==> config.mk <==
export PLATFORM = ihp-sg13g2
export DESIGN_NAME = regfile_writer_flat
export DESIGN_NICKNAME = d
export VERILOG_FILES = /design/src/rtl/regfile_writer_if.sv /design/src/rtl/regfile_writer.sv /design/src/flat_wrapper.sv
export SDC_FILE = /design/constraint.sdc
export NUM_CORES = 1
export LEC_CHECK = 0
export BUFFER_PORTS_ARGS = -buffer_cell sg13g2_buf_2
export CORE_AREA = 18 18 148 177
export CTS_CLUSTER_SIZE = 6
export DETAILED_ROUTE_END_ITERATION = 10
export DIE_AREA = 0 0 166 195
export PLACE_DENSITY_LB_ADDON = 0.15
export SKIP_CTS_REPAIR_TIMING = 1
export SYNTH_ARGS = -nofsm -noshare
export SYNTH_HDL_FRONTEND = slang
export SYNTH_SLANG_ARGS = --single-unit
==> constraint.sdc <==
create_clock -name clk -period 1.45 [get_ports clk]
set_input_delay 0.2175 -clock clk [delete_from_list [all_inputs] [get_ports clk]]
set_output_delay 0.2175 -clock clk [all_outputs]
set_load 0.005 [all_outputs]
==> src/rtl/regfile_writer_if.sv <==
// Bundle between writeback producers, decode and the regfile write-side block.
// The master side drives requests and source selects; the slave side is regfile_writer.
interface regfile_writer_if;
    logic        issue_valid;
    logic [2:0]  issue_dest;
    logic        issue_ready;
    logic        wb_valid;
    logic [2:0]  wb_dest;
    logic [15:0] wb_data;
    logic        wb_ready;
    logic        drain_en;
    logic        rf_load;
    logic [2:0]  rf_dest;
    logic [15:0] rf_in;
    logic [2:0]  src_a;
    logic [2:0]  src_b;
    logic        hazard_a;
    logic        hazard_b;
    logic        sb_err;

    modport master (
        output issue_valid, issue_dest, wb_valid, wb_dest, wb_data, drain_en, src_a, src_b,
        input  issue_ready, wb_ready, rf_load, rf_dest, rf_in, hazard_a, hazard_b, sb_err
    );

    modport slave (
        input  issue_valid, issue_dest, wb_valid, wb_dest, wb_data, drain_en, src_a, src_b,
        output issue_ready, wb_ready, rf_load, rf_dest, rf_in, hazard_a, hazard_b, sb_err
    );
endinterface

==> src/rtl/regfile_writer.sv <==
// In-order writeback FIFO driving the 8 x 16 regfile write port, plus a per-register
// outstanding-write scoreboard that reports read-after-write hazards to decode.
module regfile_writer #(
    parameter int DEPTH  = 4,
    parameter int PEND_W = 2
) (
    input  logic             clk,
    input  logic             reset,
    regfile_writer_if.slave  bus
);

    localparam int AW = (DEPTH > 1) ? $clog2(DEPTH) : 1;
    localparam int CW = AW + 1;
    localparam logic [CW-1:0]     COUNT_FULL = CW'(DEPTH);
    localparam logic [PEND_W-1:0] PEND_MAX   = {PEND_W{1'b1}};
    localparam logic [PEND_W-1:0] PEND_ONE   = PEND_W'(1);

    logic [2:0]        dest_mem_q [DEPTH];
    logic [15:0]       data_mem_q [DEPTH];
    logic [AW-1:0]     head_q, head_d;
    logic [AW-1:0]     tail_q, tail_d;
    logic [CW-1:0]     count_q, count_d;
    logic [PEND_W-1:0] pending_q [8];
    logic [PEND_W-1:0] pending_d [8];
    logic              sb_err_q, sb_err_d;

    logic              push_s, pop_s, inc_s, not_empty_s;
    logic [2:0]        head_dest_s;
    logic [15:0]       head_data_s;
    logic              wb_ready_s, issue_ready_s, hazard_a_s, hazard_b_s;

    // The final outstanding write is forwarded by the regfile in its drain cycle, so it is no hazard.
    function automatic logic hazard_f(input logic [PEND_W-1:0] pend, input logic [2:0] src,
                                      input logic load, input logic [2:0] dest);
        return (pend != '0) && !(load && (dest == src) && (pend == PEND_ONE));
    endfunction

    // FIFO control, scoreboard next state and combinational outputs.
    always_comb begin
        not_empty_s   = (count_q != '0);
        wb_ready_s    = (count_q != COUNT_FULL);
        push_s        = bus.wb_valid && wb_ready_s;
        pop_s         = bus.drain_en && not_empty_s;
        head_dest_s   = not_empty_s ? dest_mem_q[head_q] : 3'd0;
        head_data_s   = not_empty_s ? data_mem_q[head_q] : 16'd0;
        issue_ready_s = (pending_q[bus.issue_dest] != PEND_MAX);
        inc_s         = bus.issue_valid && issue_ready_s;

        head_d   = pop_s  ? head_q + AW'(1) : head_q;
        tail_d   = push_s ? tail_q + AW'(1) : tail_q;
        case ({push_s, pop_s})
            2'b10:   count_d = count_q + CW'(1);
            2'b01:   count_d = count_q - CW'(1);
            default: count_d = count_q;
        endcase

        sb_err_d = sb_err_q;
        for (int r = 0; r < 8; r++) begin
            pending_d[r] = pending_q[r];
            if (pop_s && (head_dest_s == 3'(r)) && (pending_q[r] == '0)) begin
                sb_err_d = 1'b1;
            end else begin
                sb_err_d = sb_err_d;
            end
            case ({inc_s && (bus.issue_dest == 3'(r)), pop_s && (head_dest_s == 3'(r))})
                2'b10:   pending_d[r] = pending_q[r] + PEND_ONE;
                2'b01:   pending_d[r] = (pending_q[r] == '0) ? pending_q[r] : pending_q[r] - PEND_ONE;
                default: pending_d[r] = pending_q[r];
            endcase
        end

        hazard_a_s = hazard_f(pending_q[bus.src_a], bus.src_a, pop_s, head_dest_s);
        hazard_b_s = hazard_f(pending_q[bus.src_b], bus.src_b, pop_s, head_dest_s);
    end

    // Control state: pointers, count, pending counters and sticky error.
    always_ff @(posedge clk or posedge reset) begin
        if (reset) begin
            head_q   <= '0;
            tail_q   <= '0;
            count_q  <= '0;
            sb_err_q <= 1'b0;
            for (int r = 0; r < 8; r++) begin
                pending_q[r] <= '0;
            end
        end else begin
            head_q   <= head_d;
            tail_q   <= tail_d;
            count_q  <= count_d;
            sb_err_q <= sb_err_d;
            for (int r = 0; r < 8; r++) begin
                pending_q[r] <= pending_d[r];
            end
        end
    end

    // Payload storage needs no reset: outputs are masked whenever the FIFO is empty.
    always_ff @(posedge clk) begin
        if (push_s) begin
            dest_mem_q[tail_q] <= bus.wb_dest;
            data_mem_q[tail_q] <= bus.wb_data;
        end
    end

    assign bus.wb_ready    = wb_ready_s;
    assign bus.issue_ready = issue_ready_s;
    assign bus.rf_load     = pop_s;
    assign bus.rf_dest     = head_dest_s;
    assign bus.rf_in       = head_data_s;
    assign bus.hazard_a    = hazard_a_s;
    assign bus.hazard_b    = hazard_b_s;
    assign bus.sb_err      = sb_err_q;

endmodule

==> src/flat_wrapper.sv <==
// flat-port wrapper written by rule: the top's interface ports become plain ports
module regfile_writer_flat 
#(
    parameter int DEPTH  = 4,
    parameter int PEND_W = 2
)
  (clk, reset, bus_issue_valid, bus_issue_dest, bus_wb_valid, bus_wb_dest, bus_wb_data, bus_drain_en, bus_src_a, bus_src_b, bus_issue_ready, bus_wb_ready, bus_rf_load, bus_rf_dest, bus_rf_in, bus_hazard_a, bus_hazard_b, bus_sb_err);
  regfile_writer_if bus_i ();
  input  logic clk;
  input  logic reset;
  input wire logic [$bits(bus_i.issue_valid)-1:0] bus_issue_valid;
  input wire logic [$bits(bus_i.issue_dest)-1:0] bus_issue_dest;
  input wire logic [$bits(bus_i.wb_valid)-1:0] bus_wb_valid;
  input wire logic [$bits(bus_i.wb_dest)-1:0] bus_wb_dest;
  input wire logic [$bits(bus_i.wb_data)-1:0] bus_wb_data;
  input wire logic [$bits(bus_i.drain_en)-1:0] bus_drain_en;
  input wire logic [$bits(bus_i.src_a)-1:0] bus_src_a;
  input wire logic [$bits(bus_i.src_b)-1:0] bus_src_b;
  output wire logic [$bits(bus_i.issue_ready)-1:0] bus_issue_ready;
  output wire logic [$bits(bus_i.wb_ready)-1:0] bus_wb_ready;
  output wire logic [$bits(bus_i.rf_load)-1:0] bus_rf_load;
  output wire logic [$bits(bus_i.rf_dest)-1:0] bus_rf_dest;
  output wire logic [$bits(bus_i.rf_in)-1:0] bus_rf_in;
  output wire logic [$bits(bus_i.hazard_a)-1:0] bus_hazard_a;
  output wire logic [$bits(bus_i.hazard_b)-1:0] bus_hazard_b;
  output wire logic [$bits(bus_i.sb_err)-1:0] bus_sb_err;
  assign bus_i.issue_valid = bus_issue_valid;
  assign bus_i.issue_dest = bus_issue_dest;
  assign bus_i.wb_valid = bus_wb_valid;
  assign bus_i.wb_dest = bus_wb_dest;
  assign bus_i.wb_data = bus_wb_data;
  assign bus_i.drain_en = bus_drain_en;
  assign bus_i.src_a = bus_src_a;
  assign bus_i.src_b = bus_src_b;
  assign bus_issue_ready = bus_i.issue_ready;
  assign bus_wb_ready = bus_i.wb_ready;
  assign bus_rf_load = bus_i.rf_load;
  assign bus_rf_dest = bus_i.rf_dest;
  assign bus_rf_in = bus_i.rf_in;
  assign bus_hazard_a = bus_i.hazard_a;
  assign bus_hazard_b = bus_i.hazard_b;
  assign bus_sb_err = bus_i.sb_err;
  regfile_writer #(.DEPTH(DEPTH), .PEND_W(PEND_W)) u_core (.clk(clk), .reset(reset), .bus(bus_i));
endmodule
# Yosys cells after proc, flatten, opt, wreduce, memory -nomap -nowiden
# Memories as Yosys holds them, arrays and structs flattened.
# Cells that the tools add are included.
[totals]
ff_bits = 24
mem_bits_rw = 76
in_bits = 33
out_inout_bits = 25
elab_cells = 190
memories = 2
[memory_table]
columns = ["name", "words", "word_bits", "read_ports", "rd_clocked_by_memory_dff", "wr", "line", "source"]
rows = [
  ["u_core.data_mem_q", 4, 16, 1, 0, 1, "regfile_writer.sv:19", "logic [15:0] data_mem_q [DEPTH];"],
  ["u_core.dest_mem_q", 4, 3, 1, 0, 1, "regfile_writer.sv:18", "logic [2:0] dest_mem_q [DEPTH];"],
]
[op_classes]
add_sub_neg = 20
n_lt_le_gt_ge = 3
n_eq_ne = 46
mux = 38
bitwise_logic = 3
reduce_logical = 66
[op_table]
columns = ["op", "count"]
rows = [
  ["1-bit logical AND", 33],
  ["2-bit one-hot mux with 2 select lines", 8],
  ["2-bit 2-to-1 mux", 14],
  ["3-bit equality test, second input constant", 8],
  ["2-bit by 1-bit equality test with 1-bit output, second input constant", 11],
  ["2-bit nonzero test", 11],
  ["2-bit by 1-bit adder with 2-bit output, second input constant", 10],
  ["2-bit binary-select mux with 3-bit select", 3],
  ["2-bit equality test, second input constant", 9],
  ["2-bit inequality test, second input constant", 9],
  ["2-bit logical NOT", 8],
  ["16-bit 2-to-1 mux", 1],
  ["2-bit AND reduction", 8],
  ["2-bit by 1-bit subtractor with 2-bit output, second input constant", 8],
  ["3-bit by 2-bit equality test with 1-bit output, second input constant", 4],
  ["4-bit greater-or-equal comparator, second input constant", 3],
  ["3-bit NOT with 4-bit output", 3],
  ["1-bit 2-to-1 mux", 10],
  ["8-bit nonzero test", 1],
  ["3-bit by 1-bit equality test with 1-bit output, second input constant", 2],
  ["3-bit equality test", 2],
  ["3-bit logical NOT", 2],
  ["3-bit one-hot mux with 2 select lines", 1],
  ["3-bit by 1-bit adder with 3-bit output, second input constant", 1],
  ["other kinds (5)", 6],
]

# Depth between registers and ports, before layout
# Gate-level depths: netlist of the first run.
[depth]
ltp_word = 13
mapped_depth = 8
ltp_nobuf = 5

# Least setup slack after synthesis of the first run
# Ideal clock, no wire load.
[synth_path]
path_kind = "register to register"
startpoint = "reg u_core.head_q[0]"
endpoint = "reg u_core.pending_q[14] in the netlist's numbering"
setup_ns = 0.132
t_arrival_ns = 1.184
t_required_ns = 1.318
path_slack_ns = 0.134
stages_incl_launch_ff = 9
path_buffers = 3
synth_period_minus_slack_ns = 1.316
cell_sequence = "dfrbpq_1 > buf_8 > buf_16 > mux4_1 > buf_8 > nor3_2 > nand2_2 > mux2_1 > nand4_1"
[synth_via]
elab_chain_cells = 7
word_cells_on_any_way = 10
cone_classes = "eq/ne: 3; mux: 2; reduce/logical: 4; memory: 1"
[synth_lines]
columns = ["item", "line", "source"]
rows = [
  ["start, declared", "regfile_writer.sv:20", "logic [AW-1:0] head_q, head_d;"],
  ["start signal, assigned", "regfile_writer.sv:79", "head_q <= '0;"],
  ["start signal, assigned", "regfile_writer.sv:87", "head_q <= head_d;"],
  ["memory 4 x 3 bit (*)", "--", ""],
  ["3-bit 2-to-1 mux (*)", "regfile_writer.sv:44", "head_dest_s = not_empty_s ? dest_mem_q[head_q] : 3'd0;"],
  ["3-bit logical NOT (*)", "regfile_writer.sv:65", "case ({inc_s && (bus.issue_dest == 3'(r)), pop_s && (head_dest_s == 3'(r))})"],
  ["1-bit logical AND (*)", "regfile_writer.sv:65", ""],
  ["2-bit by 1-bit equality test with 1-bit output or 2-bit equality test (tied branches)", "regfile_writer.sv:65", ""],
  ["2-bit inequality test (no source line) or 2-bit nonzero test (tied branches)", "--", ""],
  ["2-bit AND reduction (no source line)", "--", ""],
  ["end signal, assigned by index", "regfile_writer.sv:92", "pending_q[r] <= pending_d[r];"],
  ["end, declared", "regfile_writer.sv:23", "logic [PEND_W-1:0] pending_q [8];"],
]
# Every way passes the cells marked *; elsewhere a longest branch is shown, timed or not.
# A chain may end at the register's enable or synchronous reset.

# Final worst setup path of the first run
[layout_path]
startpoint = "reg u_core.head_q[0]"
endpoint = "out bus_hazard_a"
[layout_via]
elab_chain_cells = 7
[layout_lines]
columns = ["item", "line", "source"]
rows = [
  ["memory 4 x 3 bit", "--", ""],
  ["3-bit 2-to-1 mux", "regfile_writer.sv:44", ""],
  ["3-bit equality test", "regfile_writer.sv:35", "return (pend != '0) && !(load && (dest == src) && (pend == PEND_ONE));"],
  ["1-bit logical AND (2 in a row)", "regfile_writer.sv:35", ""],
  ["1-bit logical NOT", "regfile_writer.sv:35", ""],
  ["1-bit logical AND", "regfile_writer.sv:35", ""],
  ["end, declared", "flat_wrapper.sv:24", "output wire logic [$bits(bus_i.hazard_a)-1:0] bus_hazard_a;"],
]
# No other way between the ends.

==> flow_metrics.tcl, run 1 <==
set metrics [dict create \
    status "complete, but fails checks" \
    violations "max-fanout violations, negative setup slack" \
    clock_latency_ns 0.30 \
    setup_viol 3 \
    vias_per_cell 6.06 \
    power.density_nw_per_um2 1050 \
    required_ns 1.23 \
    drv_fanout 1 \
    vdd_drop_max_v 0.0111 \
    drt_drc_violations_left 0 \
    die_x_um 166 \
    placed_area_um2 11000 \
    cap_violations 0 \
    crit_arrival_ns 1.40 \
    nWellTaps 0 \
    fin_ws_ns -0.168 \
    synth-simple-area-share_pct 13.6 \
    nets 690 \
    post-place-cells 609 \
    final_cell_mix "dfrbpq_1 (98), mux2_1 (80), tiehi (76)" \
    endpoint_kind "primary output" \
    synth_xor_area_share_pct 1.75 \
    area_growth_pct 21.8 \
    fmax_ghz 0.618 \
    synth.area.mux_share_pct 25.3 \
    ys_seq_area_share_pct 49.2 \
    first_pass_iters 4 \
    drive_above_1_share_pct 17.7 \
    synth_compound_area_share_pct 4.70 \
    cts_buffer_depth 2 \
    die_h_um 195 \
    drt_wl_total_mm 18.1 \
    synth_comb_area_leader "multiplexers" \
    ys_ff_latch 100 \
    syn-cell-area_um2 9960 \
    cts_tree "built" \
    core_um2 20100 \
    start_kind "register" \
    use_metal4_pct 0.111 \
    fin_cells 667 \
    grt_setup_unrepaired "true" \
    drtIter0Drc 179 \
    syn_area_per_cell_um2 21.0 \
    antenna_found_initial 0 \
    first_global_vias 4106 \
    grt-busiest-layer "Metal2" \
    h-tree-depth 4 \
    hold_slack_ns 0.132 \
    ys_warn_count 1 \
    wire_per_inst_um 27.1 \
    reg2reg_slack_ns -0.02 \
    gr-usage-metal3_pct 10.6 \
    power.leakage_uw 0.579 \
    globalplace.congestion 0.491 \
    fin_crit_sh_pct 112 \
    worst_slew_pin_slew_ns 0.242 \
    pre_cts_ws_ns -0.0527 \
    pin_count 58 \
    die-area_um2 32400 \
    min-delay-path-class "input port to register" \
    maxSlewViolCount 0 \
    grt_util_metal2_pct 20.4 \
    antenna_cells 0 \
    cts_made_buffers 17 \
    grt_max_degree 17 \
    layout_commonest_cell "dfrbpq_1" \
    overflow 0 \
    hold_violations 0 \
    start_util_pct 49.6 \
    cts_num_sinks 100 \
    design_area_um2 12100 \
    skew_ns 0.00896 \
    crit_fanout 6 \
    io_buffers 57 \
    root_buffer "buf_8" \
    slew-limit-headroom_pct 90.3 \
    dp_hpwl_mm 13.7 \
    ys_types 35 \
    grt_first_pass_wirelength_mm 27.9 \
    track_usage_pct 7.47 \
    postSynthCellCount 475 \
    rows 41 \
    clkTransAtPathRegs_ns 0.03 \
    vias 4042 \
    worstSetupPathType "register to primary output" \
    min_period_ns 1.62 \
    drt.antenna.violating_nets 0 \
]
## layer usage
| metal | vias to the layer above | wire length, um |
|---|---|---|
| Metal3 | 97 | 7090 |
| Metal5 | - | 3 |
| Metal4 | 2 | 543 |
| Metal1 | 2104 | - |
| Metal2 | 1839 | 10500 |
## registers in the layout, summed over array words and instances, names as in the netlist
register / count
u_core.data_mem_q: 64
u_core.pending_q: 16
u_core.tail_q: 2
u_core.head_q: 2
u_core.bus.sb_err: 1
u_core.dest_mem_q: 12
u_core.count_q: 3
## cell type report
class | count | area [um^2]
clock inverter | 12 | 65.3
timing repair buffer | 135 | 1210
fill | 1018 | 7950
clock buffer | 17 | 749
multi-input combinational | 311 | 4570
sequential | 100 | 4900
tie | 76 | 552
inverter | 16 | 87.1
## worst paths after layout
check,startpoint,end,cells past startpoint
setup / recovery,u_core.head_q[0],bus_hazard_a,7
hold / removal,bus_wb_data[14],u_core.data_mem_q[3][14],2
setup reg to reg,u_core.head_q[0],u_core.pending_q[2],9
hold reg to reg,u_core.tail_q[0],u_core.tail_q[0],1
max in group asynchronous,reset,u_core.pending_q[15],3
min in group asynchronous,reset,u_core.head_q[0],2
## Yosys cell counts
master	instances	share of area [%]
a21o_1	4	0.51
a21oi_1	12	1.1
a21oi_2	1	0.15
a221oi_1	3	0.44
a22oi_1	3	0.33
and2_1	25	2.3
and3_1	1	0.13
buf_1	30	2.2
buf_16	1	0.46
buf_2	12	1.1
buf_4	2	0.29
buf_8	2	0.47
dfrbpq_1	100	49
inv_1	16	0.87
mux2_1	80	15
mux4_1	28	11
nand2_1	12	0.87
nand2_2	5	0.55
nand2b_1	9	0.82
nand3_1	13	1.2
nand3b_1	8	1.0
nand4_1	14	1.5
nor2_1	23	1.7
nor2b_1	5	0.46
nor2b_2	1	0.13
nor3_1	18	1.6
nor3_2	1	0.16
nor4_2	1	0.22
o21ai_1	24	2.2
or2_1	3	0.27
or3_1	1	0.13
or4_1	4	0.58
tiehi	1	0.073
xnor2_1	7	1.0
xor2_1	5	0.73
## through the flow
step / util (%) / TNS [ns] / power [uW]
6_report: 60.4 / -0.339 / 12700
3_3_place_gp: 54.6 / -0.178 / 9780
4_1_cts: 58.7 / -4.36 / 12400
3_5_place_dp: 54.6 / -0.266 / 9870
5_1_grt: 60.4 / -1.26 / 13400
2_1_floorplan: - / 0 / 8730
## where the power goes
part	switching, uW	total (uW)	internal (uW)
Clock	829	2500	1680
Sequential	497	5840	5350
Combinational	1740	4380	2650
Total	3060	12700	9670
## cell families (layout without fill, tap and decap cells)
group           after synthesis  after routing
flops                       100            100
compound gates               47             47
simple gates                144            144
mux                         108            108
xor+xnor                     12             12
buf+inv                      63            180
other cells                   1             76
## worst max-delay path: stages (launching register included)
cell and delay (ns):
dfrbpq_2 0.23, buf_2 0.11, mux4_1 0.24, buf_4 0.10, xor2_1 0.10, nor3_2 0.06, a221oi_1 0.16, buf_2 0.12
Note: power is estimated with default switching activity, not from simulation.
==> run 2: changes to the inputs <==
Settings changed: CORE_AREA 18 18 148 177 to 30 30 160 189, DIE_AREA 0 0 166 195 to 0 0 190 219.
Clock period 1.45 ns to 1.4 ns, I/O delays scaled along.
==> run 2 against run 1 <==
  * Hold slack worse by 0.0081 ns
  * Utilization hardly changed
  * Critical path type unchanged
  * Total power is 7.3% higher
  * Clock power is 4% higher
  * Count of clock-buffer cells in the layout stayed put
  * The run still ends with max-fanout violations, negative setup slack unresolved
  * Flip-flop and latch count stayed put
  * Worst setup slack worse by 0.043 ns
  * Sequential share of layout area is 0.83 points lower
==> flow_metrics.tcl, run 2 (synthesis results as in run 1) <==
set metrics [dict create \
    endpoint_kind "primary output" \
    core_um2 20600 \
    fmax_ghz 0.621 \
    cts_tree "built" \
    drv_fanout 1 \
    crit_fanout 5 \
    power_frac_seq_pct 44.3 \
    drt_drc_violations_left 0 \
    start_kind "register" \
    fin_ws_ns -0.211 \
    h-tree-depth 4 \
    regMostFlops "u_core.data_mem_q" \
    first_global_vias 4161 \
    switching_power_uw 3300 \
    fillCellCount 1054 \
    cap_violations 0 \
    setup_viol 18 \
    fin_crit_sh_pct 115 \
    drt_wl_total_mm 19.4 \
    final_cell_mix "dfrbpq_1 (88), mux2_1 (80), buf_2 (79)" \
    largest_register_ffs 64 \
    start_util_pct 48.4 \
    wl_metal3_mm 7.88 \
    first_pass_iters 4 \
    worst_slew_pin_slew_ns 0.482 \
    design_area_um2 12400 \
    die-area_um2 41600 \
    post-place-cells 618 \
    io_buffers 57 \
    nets 697 \
    clkTransAtPathRegs_ns 0.03 \
    slew-limit-headroom_pct 80.8 \
    hold_slack_ns 0.124 \
    wire_per_inst_um 28.8 \
    violations "max-fanout violations, negative setup slack" \
    grt_first_pass_wirelength_mm 28.9 \
    register_area_um2 4920 \
    drtIter0Drc 259 \
    cts_num_sinks 100 \
    overflow 0 \
    sw_frac_of_total_pct 24.2 \
    die_h_um 219 \
    crit_arrival_ns 1.40 \
    largest_registers "u_core.data_mem_q x64, u_core.pending_q x16, u_core.dest_mem_q x12" \
    vias_per_cell 6.12 \
    drive_above_1_share_pct 22.3 \
    status "complete, but fails checks" \
    top_layer "Metal4" \
    pin_count 58 \
    drt.antenna.violating_nets 0 \
    grt_max_degree 17 \
    area_growth_pct 24.8 \
    globalplace.congestion 0.526 \
    wl_metal4_um 808 \
    vias 4124 \
    multi_input_area_um2 4590 \
    metal2_length_mm 10.7 \
    tns_ns -1.14 \
    intPower_uw 10400 \
    root_buffer "buf_8" \
    fin_cells 674 \
    antenna_found_initial 0 \
    p_total_uw 13700 \
    skew_ns 0.00342 \
    grt_setup_unrepaired "true" \
    min-delay-path-class "input port to register" \
    track_usage_pct 6.17 \
    cts_made_buffers 17 \
    die_x_um 190 \
    cts_buffer_depth 2 \
    required_ns 1.19 \
    hold_violations 0 \
    min_period_ns 1.61 \
    nWellTaps 0 \
    rows 42 \
    worstSetupPathType "register to primary output" \
    layout_commonest_cell "dfrbpq_1" \
    power.density_nw_per_um2 1100 \
    antenna_cells 0 \
    dp_hpwl_mm 14.8 \
    vdd_drop_max_v 0.0173 \
    maxSlewViolCount 0 \
    clock_latency_ns 0.30 \
    power.leakage_uw 0.596 \
    pwr-share-clk_pct 19.1 \
    placed_area_um2 11100 \
    comb_power_share_pct 36.6 \
]
-- run 2: power by group through the flow --
| stage | registers (uW) | clock network [uW] | logic, uW |
|---|---|---|---|
| 2_1_floorplan | 5830 | 0 | 3210 |
| 6_report | 6050 | 2610 | 5000 |
| 3_3_place_gp | 6070 | 0 | 4210 |
| 5_1_grt | 6160 | 2770 | 5410 |
| 4_1_cts | 6060 | 2660 | 4300 |
| 3_5_place_dp | 6100 | 0 | 4280 |
-- run 2: path summary, 6_finish.rpt --
kind                            slack, ns  cells past startpoint                       end                      from
worst max-delay path                -0.21                      7              bus_hazard_a          u_core.head_q[0]
min in group asynchronous            0.22                      2       u_core.pending_q[4]                     reset
worst min-delay path                 0.12                      2  u_core.data_mem_q[1][15]           bus_wb_data[15]
worst max register to register      -0.10                      9       u_core.pending_q[4]          u_core.head_q[0]
worst min register to register       0.32                      1  u_core.data_mem_q[0][11]  u_core.data_mem_q[0][11]
max in group asynchronous            0.85                      3      u_core.pending_q[13]                     reset
-- run 2: layer usage --
metal	global-route usage [%]	up-vias
Metal4	0	0
Metal3	9.07	105
Metal1	-	2117
Metal2	16.4	1902
Metal5	0	-
-- run 2: stage by stage --
stage,utilization (%),setup WS (ns)
2_1_floorplan,-,0.0837
3_3_place_gp,53.8,0.00153
3_5_place_dp,53.8,-0.0131
4_1_cts,57.8,-0.342
5_1_grt,60.4,-0.284
6_report,60.4,-0.211
-- run 2: critical path: stages (launching register included) --
cell	delay, ns
dfrbpq_2	0.22
buf_2	0.10
mux4_1	0.29
buf_1	0.10
xor2_1	0.10
nor3_2	0.05
a221oi_1	0.14
buf_2	0.11
-- run 2: cell type report --
cell class,instances,area share [%]
sequential,100,39.6
tie,76,4.44
timing repair buffer,142,11.9
multi-input combinational,311,36.9
clock inverter,12,0.525
inverter,16,0.700
clock buffer,17,6.03
==> run 3: changes to the inputs <==
Clock period 1.4 ns to 1.6 ns, I/O delays scaled along.
==> run 3 against run 2 <==
  * Die area did not move
  * Critical path type unchanged
  * Critical path depth decreased by 1
  * The run still ends with max-fanout violations, negative setup slack unresolved
  * Final area is 5.3% lower
  * Routed wire length decreased by 6.2%
  * Combinational power fell by 28%
  * Count of clock-buffer cells in the layout is the same
==> flow_metrics.tcl, run 3 (synthesis results as in run 1) <==
set metrics [dict create \
    die-area_um2 41600 \
    globalplace.congestion 0.531 \
    first_global_vias 4149 \
    min-delay-path-class "input port to register" \
    slew-limit-headroom_pct 83.5 \
    finish.utilization_pct 57.2 \
    die_x_um 190 \
    layout_commonest_cell "dfrbpq_1" \
    min_period_ns 1.61 \
    switching_power_uw 2680 \
    pwr-share-clk_pct 20.2 \
    area_growth_pct 18.3 \
    cts_buffer_depth 2 \
    grt_first_pass_wirelength_mm 28.5 \
    drt_wl_total_mm 18.2 \
    top_layer "Metal4" \
    fin_ws_ns -0.0108 \
    worst_slew_pin_slew_ns 0.414 \
    start_util_pct 48.4 \
    h-tree-depth 4 \
    clock_latency_ns 0.29 \
    status "complete, but fails checks" \
    drt.antenna.violating_nets 0 \
    crit_arrival_ns 1.37 \
    cts_made_buffers 17 \
    vdd_drop_max_v 0.0105 \
    endpoint_kind "primary output" \
    antenna_found_initial 0 \
    maxSlewViolCount 0 \
    dp_hpwl_mm 14.3 \
    power_frac_seq_pct 47.5 \
    largest_register_ffs 64 \
    pre_cts_ws_ns 0.165 \
    grt_setup_unrepaired "true" \
    wl_metal3_mm 7.66 \
    crit_fanout 6 \
    sw_frac_of_total_pct 24.0 \
    worstSetupPathType "register to primary output" \
    antenna_cells 0 \
    start_kind "register" \
    die_h_um 219 \
    overflow 0 \
    drive_above_1_share_pct 15.9 \
    track_usage_pct 6.02 \
    p_total_uw 11200 \
    vias_per_cell 6.11 \
    path_cells "mux4_1 > nor3_1 > a21oi_2 > nor3_2 > a221oi_1 > buf_2" \
    first_pass_iters 4 \
    final_cell_mix "dfrbpq_1 (98), mux2_1 (80), tiehi (76)" \
    grt_max_degree 17 \
    required_ns 1.36 \
    fin_crit_sh_pct 101 \
    core_um2 20600 \
    crit_slowest_cell "mux4_1" \
    fmax_ghz 0.621 \
    intPower_uw 8480 \
    nWellTaps 0 \
    worst_path_largest_cell_delay_ns 0.33 \
    drv_fanout 1 \
    pin_count 58 \
    drt_drc_violations_left 0 \
    wire_per_inst_um 28.7 \
    power.density_nw_per_um2 948 \
    clkTransAtPathRegs_ns 0.03 \
    violations "max-fanout violations, negative setup slack" \
    wl_metal4_um 445 \
    vias 3875 \
    drtIter0Drc 209 \
    metal2_length_mm 10.1 \
    root_buffer "buf_8" \
    skew_ns 0.00585 \
    io_buffers 57 \
    largest_registers "u_core.data_mem_q x64, u_core.pending_q x16, u_core.dest_mem_q x12" \
    rows 42 \
    regMostFlops "u_core.data_mem_q" \
    nets 657 \
    setup_viol 1 \
    cts_num_sinks 100 \
    power.leakage_uw 0.622 \
    cap_violations 0 \
    cts_tree "built" \
    hold_violations 0 \
    comb_power_share_pct 32.3 \
]
[run 3: routing by layer]
| metal | up-vias | track usage [%] |
|---|---|---|
| Metal5 | - | 0 |
| Metal4 | 0 | 0 |
| Metal3 | 75 | 9.16 |
| Metal2 | 1764 | 15.6 |
| Metal1 | 2036 | - |
[run 3: final cells by class]
cell class,instances,area (um^2)
fillers,1101,8800
flip-flops and latches,100,4900
multi-input cells,311,4560
repair buffers,102,867
clock buffers,17,749
tie cells,76,552
inverters,16,87.1
clock inverters,12,65.3
[run 3: final timing paths]
path / startpoint / to / slack (ns) / cells after the start
setup / recovery: u_core.head_q[0] / bus_hazard_a / -0.01 / 6
hold / removal: bus_wb_data[1] / u_core.data_mem_q[0][1] / 0.16 / 2
setup reg to reg: u_core.head_q[0] / u_core.pending_q[13] / 0.18 / 7
hold reg to reg: u_core.data_mem_q[2][6] / u_core.data_mem_q[2][6] / 0.31 / 1
max in group asynchronous: reset / u_core.pending_q[15] / 0.96 / 3
min in group asynchronous: reset / u_core.pending_q[13] / 0.32 / 2
[run 3: power groups by stage]
stage                     Clock [uW]  Sequential (uW)  Combinational, uW
final                           2250             5300               3610
after global routing            2390             5400               3960
after CTS                       2310             5320               3580
after detailed placement           0             5350               3560
after global placement             0             5310               3500
after floorplan                    0             5100               2810
[run 3: stage by stage]
| stage | std cells | hold WS, ns | instance area, um^2 | setup TNS, ns |
|---|---|---|---|---|
| after global routing | 634 | 0.132 | 11800 | -0.181 |
| after floorplan | 550 | 0.282 | 10500 | 0 |
| final | 634 | 0.161 | 11800 | -0.0108 |
| after global placement | 600 | 0.298 | 10900 | 0 |
| after CTS | 629 | 0.142 | 11700 | -2.32 |
| after detailed placement | 600 | 0.311 | 10900 | 0 |
[run 3: worst max-delay path, delay by kind of cell (launching register included)]
kind                   cells  cell delay, ns
buffers and inverters      1            0.10
AOI/OAI and AO/OA          2            0.15
muxes                      1            0.33
DFF                        1            0.24
and+or+nand+nor            2            0.25
